`config.mk`:
```
export PLATFORM = ihp-sg13g2
export DESIGN_NAME = eth_streamtohdr
export DESIGN_NICKNAME = d
export VERILOG_FILES = /design/src/rtl/eth_streamtohdr.sv
export SDC_FILE = /design/constraint.sdc
export NUM_CORES = 1
export LEC_CHECK = 0
export CAP_MARGIN = 15
export CORE_MARGIN = 20
export CORE_UTILIZATION = 35
export CTS_BUF_LIST = sg13g2_buf_2 sg13g2_buf_4 sg13g2_buf_8
export DETAILED_ROUTE_END_ITERATION = 6
export DONT_BUFFER_PORTS = 1
export PLACE_DENSITY = 0.55
export REMOVE_ABC_BUFFERS = 1
export SKIP_LAST_GASP = 1
export SLEW_MARGIN = 40
export SYNTH_ARGS = -nofsm -noshare
export SYNTH_HDL_FRONTEND = slang
export SYNTH_SLANG_ARGS = --single-unit
```
`constraint.sdc`:
```
create_clock -name clk -period 1.11 [get_ports clk]
set_input_delay 0.1665 -clock clk [delete_from_list [all_inputs] [get_ports clk]]
set_output_delay 0.1665 -clock clk [all_outputs]
set_load 0.02 [all_outputs]
```
`src/rtl/eth_streamtohdr.sv`:
```
// Receive-side Ethernet header stripper: splits a MAC frame stream into a 14-byte header
// channel and a byte-0-aligned payload channel. Define ETH_STREAMTOHDR_TYPE_FILTER_EN to drop non-IPv4/ARP frames.
module eth_streamtohdr #(
  parameter int unsigned DATA_W     = 256,
  parameter int unsigned PADBYTES_W = 5,
  parameter int unsigned MTU_W      = 14,
  parameter int unsigned CNT_W      = 16
) (
  input  logic                  clk,
  input  logic                  rst_n,
  input  logic                  src_eth_streamtohdr_data_val,
  input  logic [DATA_W-1:0]     src_eth_streamtohdr_data,
  input  logic                  src_eth_streamtohdr_startframe,
  input  logic                  src_eth_streamtohdr_endframe,
  input  logic [PADBYTES_W-1:0] src_eth_streamtohdr_padbytes,
  input  logic [MTU_W-1:0]      src_eth_streamtohdr_frame_size,
  output logic                  eth_streamtohdr_src_data_rdy,
  output logic                  eth_streamtohdr_dst_eth_hdr_val,
  output logic [111:0]          eth_streamtohdr_dst_eth_hdr,
  output logic [MTU_W-1:0]      eth_streamtohdr_dst_payload_len,
  input  logic                  dst_eth_streamtohdr_eth_hdr_rdy,
  output logic                  eth_streamtohdr_dst_data_val,
  output logic [DATA_W-1:0]     eth_streamtohdr_dst_data,
  output logic                  eth_streamtohdr_dst_data_last,
  output logic [PADBYTES_W-1:0] eth_streamtohdr_dst_data_padbytes,
  input  logic                  dst_eth_streamtohdr_data_rdy,
  output logic [CNT_W-1:0]      eth_streamtohdr_drop_cnt
);

  localparam int unsigned BYTES   = DATA_W / 8;
  localparam int unsigned HDR_B   = 14;
  localparam int unsigned HDR_W   = 8 * HDR_B;
  localparam int unsigned CARRY_W = DATA_W - HDR_W;
  localparam logic [PADBYTES_W-1:0] CARRY_PAD = PADBYTES_W'(BYTES - HDR_B);
  localparam logic [PADBYTES_W-1:0] HDR_PAD   = PADBYTES_W'(HDR_B);

  typedef enum logic [1:0] {IDLE, PAYLOAD, DRAIN, DROP} state_t;

  state_t                  state;
  logic                    run;
  logic [CARRY_W-1:0]      carry;
  logic [PADBYTES_W-1:0]   drain_pad;
  logic                    out_free;
  logic                    accept;
  logic                    is_runt;
  logic                    type_ok;
  logic                    tail_short;
  logic [HDR_W-1:0]        top_bytes;

  assign out_free   = !eth_streamtohdr_dst_data_val || dst_eth_streamtohdr_data_rdy;
  assign accept     = src_eth_streamtohdr_data_val && eth_streamtohdr_src_data_rdy;
  assign top_bytes  = src_eth_streamtohdr_data[DATA_W-1 -: HDR_W];
  // Endframe beat carrying 14 or fewer valid bytes
  assign tail_short = src_eth_streamtohdr_padbytes >= CARRY_PAD;
  assign is_runt    = src_eth_streamtohdr_endframe && tail_short;

`ifdef ETH_STREAMTOHDR_TYPE_FILTER_EN
  logic [15:0] ethertype;
  assign ethertype = src_eth_streamtohdr_data[DATA_W-97 -: 16];
  assign type_ok   = (ethertype == 16'h0800) || (ethertype == 16'h0806);
`else
  assign type_ok   = 1'b1;
`endif

  // Input ready; held low for the first cycle out of reset
  always_comb begin
    eth_streamtohdr_src_data_rdy = 1'b0;
    if (run) begin
      case (state)
        IDLE:    eth_streamtohdr_src_data_rdy = !eth_streamtohdr_dst_eth_hdr_val;
        PAYLOAD: eth_streamtohdr_src_data_rdy = out_free;
        DRAIN:   eth_streamtohdr_src_data_rdy = 1'b0;
        DROP:    eth_streamtohdr_src_data_rdy = 1'b1;
        default: eth_streamtohdr_src_data_rdy = 1'b0;
      endcase
    end
  end

  always_ff @(posedge clk) begin
    if (!rst_n) begin
      state                           <= IDLE;
      run                             <= 1'b0;
      eth_streamtohdr_dst_eth_hdr_val <= 1'b0;
      eth_streamtohdr_dst_data_val    <= 1'b0;
      eth_streamtohdr_drop_cnt        <= '0;
    end else begin
      run <= 1'b1;
      if (eth_streamtohdr_dst_eth_hdr_val && dst_eth_streamtohdr_eth_hdr_rdy)
        eth_streamtohdr_dst_eth_hdr_val <= 1'b0;
      if (eth_streamtohdr_dst_data_val && dst_eth_streamtohdr_data_rdy)
        eth_streamtohdr_dst_data_val <= 1'b0;

      case (state)
        IDLE: begin
          if (accept && src_eth_streamtohdr_startframe) begin
            if (is_runt || !type_ok) begin
              eth_streamtohdr_drop_cnt <= eth_streamtohdr_drop_cnt + CNT_W'(1);
              if (!src_eth_streamtohdr_endframe)
                state <= DROP;
            end else begin
              eth_streamtohdr_dst_eth_hdr     <= top_bytes;
              eth_streamtohdr_dst_payload_len <= src_eth_streamtohdr_frame_size - MTU_W'(HDR_B);
              eth_streamtohdr_dst_eth_hdr_val <= 1'b1;
              carry     <= src_eth_streamtohdr_data[CARRY_W-1:0];
              drain_pad <= src_eth_streamtohdr_padbytes + HDR_PAD;
              state     <= src_eth_streamtohdr_endframe ? DRAIN : PAYLOAD;
            end
          end
        end

        // Each input beat completes the previous carry into a full output beat
        PAYLOAD: begin
          if (accept) begin
            eth_streamtohdr_dst_data_val <= 1'b1;
            eth_streamtohdr_dst_data     <= {carry, top_bytes};
            carry                        <= src_eth_streamtohdr_data[CARRY_W-1:0];
            eth_streamtohdr_dst_data_last     <= 1'b0;
            eth_streamtohdr_dst_data_padbytes <= '0;
            if (src_eth_streamtohdr_endframe) begin
              if (tail_short) begin
                eth_streamtohdr_dst_data_last     <= 1'b1;
                eth_streamtohdr_dst_data_padbytes <= src_eth_streamtohdr_padbytes - CARRY_PAD;
                state <= IDLE;
              end else begin
                drain_pad <= src_eth_streamtohdr_padbytes + HDR_PAD;
                state     <= DRAIN;
              end
            end
          end
        end

        DRAIN: begin
          if (out_free) begin
            eth_streamtohdr_dst_data_val      <= 1'b1;
            eth_streamtohdr_dst_data          <= {carry, {HDR_W{1'b0}}};
            eth_streamtohdr_dst_data_last     <= 1'b1;
            eth_streamtohdr_dst_data_padbytes <= drain_pad;
            state <= IDLE;
          end
        end

        DROP: begin
          if (accept && src_eth_streamtohdr_endframe)
            state <= IDLE;
        end

        default: state <= IDLE;
      endcase
    end
  end

endmodule

```
==> metrics.md <==
| Metric | Value |
|---|---|
| Static leakage | 4010 nW |
| Worst-margin pin slew | 0.240 ns |
| Critical path class | input port to flip-flop |
| DR vias | 13800 |
| Hold Fails Final Rpt | 0 |
| Number of port buffers | 0 |
| Placed insts | 2149 |
| Iter 0 DRT Violations | 485 |
| Final ANT Viol Nets | 0 |
| Max-cap violations | 0 |
| Slowest stage delay, CP | 0.44 ns |
| Slowest cell on the critical path | dlygate4sd3_1 |
| Synthesis-stage register bit count | 558 |
| Hold Crit Class | input port to flip-flop |
| CP Capture Type | flip-flop |
| Most common cell after layout, fill and taps aside | tiehi |
| Largest net degree at the start of global routing | 17 |
| Syn_area_per_cell | 26.9 um^2 |
| H-tree depth | 4 |
| Cell Count, Final, Fillers Out | 2609 |
| Site row count | 88 |
| Layout Skew | 0.0538 ns |
| CP max FO | 4 |
| Layout overhead on the synthesized area | 41.6% |
| Most frequent cells in the layout | tiehi (558), dfrbpq_1 (555), mux2_1 (409) |
| Fillers | 5787 |
| Crit start category | input port |
| Top-level port count | 689 |
| Clock Root Buffer | buf_8 |
| Dpl hpwl | 74.6 mm |
| Worst-path clk slew | 0.03 ns |
| Die Span X | 378 um |
| Synth cell types | 32 |
| Main synth FF type | dfrbpq_1 |
| FF/Latch Area | 27300 um^2 |
| TritonCTS Buffers | 87 |
| Fraction of layout cells with a size suffix above 1 | 11.7% |
| Top cell type by total area after synthesis | dfrbpq_1 |
| Final setup viols | 556 |
| Tcrit/Tclk final | 147% |
| Vias in the first global route | 15100 |
| CTS Sinks | 558 |
| ANT cells | 0 |
| Routed WL per cell | 36.4 um |
| Status | complete, but fails checks |
| Violated checks | max-fanout violations, negative setup slack |
| Mapped Cells | 1480 |
| Global-route wire length before repair | 132 mm |
| Via density per instance | 5.30 |
| Power Density | 929 nW/um^2 |
| Slew Viols, Final | 0 |
| Final wirelength | 94.9 mm |
| Cell mode on critical path | dlygate4sd3_1 |
| Tap cells | 0 |
| RePlAce Congestion | 0.638 |
| WP data arrival | 1.92 ns |
| Die Area | 143000 um^2 |
| Nets | 2882 |
| Max Freq | 611 MHz |
| Drt drc | 0 |
| Area of the multi-input gates | 10500 um^2 |
| CTS tree | built |
| GR Util All Layers | 8.35% |
| Seq/Total Area, Yosys | 68.6% |
| Crit-path cells | dlygate4sd3_1, and3_1, dlygate4sd3_1, nor2b_1, nand2_1, xor2_1, dlygate4sd3_1, o21ai_1 |
| Clk buf depth | 3 |
| TritonRoute pass-1 iters | 5 |
| Top cells by area, synth | dfrbpq_1 (69%), mux2_1 (19%), a22oi_1 (3.2%), inv_1 (1.7%), buf_4 (1.5%) |
| Unrepaired setup endpoints after global routing | yes |
| Slew margin rel. | 90.4% |
| Hold_ws | 0.130 ns |
| Die H | 378 um |
| Core Box Area | 112000 um^2 |
| Post-synth top area share | 68.6% |
| Syn. warnings | 1 |
| Worst Setup Slack, final | -0.526 ns |
| Min Clock Period, post-route | 1.64 ns |
| GRT Residual Overflow | 0 |
| Worst VDD drop | 14.5 mV |
| Initial antenna violation count | 0 |
| Synth Cell Area | 39900 um^2 |
| Worst skew pair latency | 0.41 ns |
| WP data required | 1.40 ns |
| Initial core utilization | 35.6% |
| Max-fanout violation count | 1 |
==> Yosys cell counts, types with 9 or more instances <==
| master | count |
|---|---|
| a21oi_1 | 15 |
| a22oi_1 | 119 |
| buf_1 | 13 |
| buf_2 | 24 |
| buf_4 | 41 |
| dfrbpq_1 | 558 |
| inv_1 | 121 |
| mux2_1 | 409 |
| nand2_1 | 29 |
| nand3_1 | 11 |
| nor2_1 | 17 |
| nor2b_1 | 9 |
| o21ai_1 | 29 |
| xnor2_1 | 10 |
| xor2_1 | 10 |
==> final timing paths <==
path / to / cells past startpoint / slack [ns] / start
setup reg to reg: carry[11] / 10 / -0.32 / state[1]
hold reg to reg: eth_streamtohdr_dst_data[247] / 1 / 0.31 / carry[135]
setup / recovery: eth_streamtohdr_dst_payload_len[10] / 8 / -0.53 / src_eth_streamtohdr_frame_size[1]
hold / removal: eth_streamtohdr_dst_data_val / 3 / 0.13 / dst_eth_streamtohdr_data_rdy
==> area by class of cell <==
class	count	share of cell area, %
Tie cell	558	7.17
Clock buffer	97	4.05
Inverter	121	1.17
Multi-Input combinational cell	708	18.7
Timing Repair Buffer	566	20.5
Sequential cell	558	48.4
Clock inverter	1	0.0129
==> power by group <==
group	switching (mW)	total, mW	internal, mW
clock	5.11	11.5	6.42
combinational	1.23	4.01	2.78
sequential	3.96	36.9	32.9
total	10.3	52.4	42.1
==> through the flow <==
stage               total power, mW  setup slack (ns)  instance area, um^2  setup TNS, ns  utilization, %
floorplan                      38.6             -4.29                42500       -1786.79               -
global placement               40.1            -0.285                45300         -98.70            40.4
detailed placement             40.2            -0.426                45300        -112.03            40.5
CTS                            52.6            -0.210                55400         -78.93            49.4
global route                   54.2            -0.514                56400        -208.27            50.4
finish                         52.4            -0.526                56400        -115.55            50.4
==> timing repair <==
item | in CTS | in global routing
hold buffers | 280 | 11
resized for setup | 231 | 60
setup buffers | 52 | 29
setup endpoints to repair | 551 | 576
pin swaps | 60 | 12
endpoints found under the hold margin | 397 | 36
==> routing by layer <==
metal | routed length (um) | GRT usage (%) | share of wire [%] | vias to the layer above
Metal5 | 264 | 0 | 0.28 | -
Metal2 | 46200 | 18.2 | 49 | 6353
Metal1 | - | - | - | 7329
Metal3 | 47800 | 15.4 | 50 | 145
Metal4 | 698 | 0.00884 | 0.74 | 8
==> registers in the layout (all words and copies together) (netlist names) <==
signal	flops
eth_streamtohdr_dst_data_val	1
state	2
carry	144
run	1
eth_streamtohdr_dst_eth_hdr	112
drain_pad	5
eth_streamtohdr_dst_data	256
eth_streamtohdr_dst_data_last	1
eth_streamtohdr_dst_payload_len	14
eth_streamtohdr_dst_data_padbytes	5
eth_streamtohdr_dst_eth_hdr_val	1
eth_streamtohdr_drop_cnt	16
==> cells by family (layout without fill, tap and decap cells) <==
family	after synthesis	after routing	synth area share (%)
xor+xnor	20	20	0.728
simple gates	115	115	2.66
flops	558	558	68.6
other cells	1	558	0.0182
compound gates	164	164	4.27
buf+inv	213	785	5.14
mux	409	409	18.6
==> worst max-delay path: cells and delay by family <==
family	cells	cell delay, ns
xor gates and xnor gates	1	0.11
AOI/OAI and AO/OA	1	0.08
and+or+nand+nor	3	0.38
buffers and inverters	3	1.19
Power figures use the tool's default switching activity.
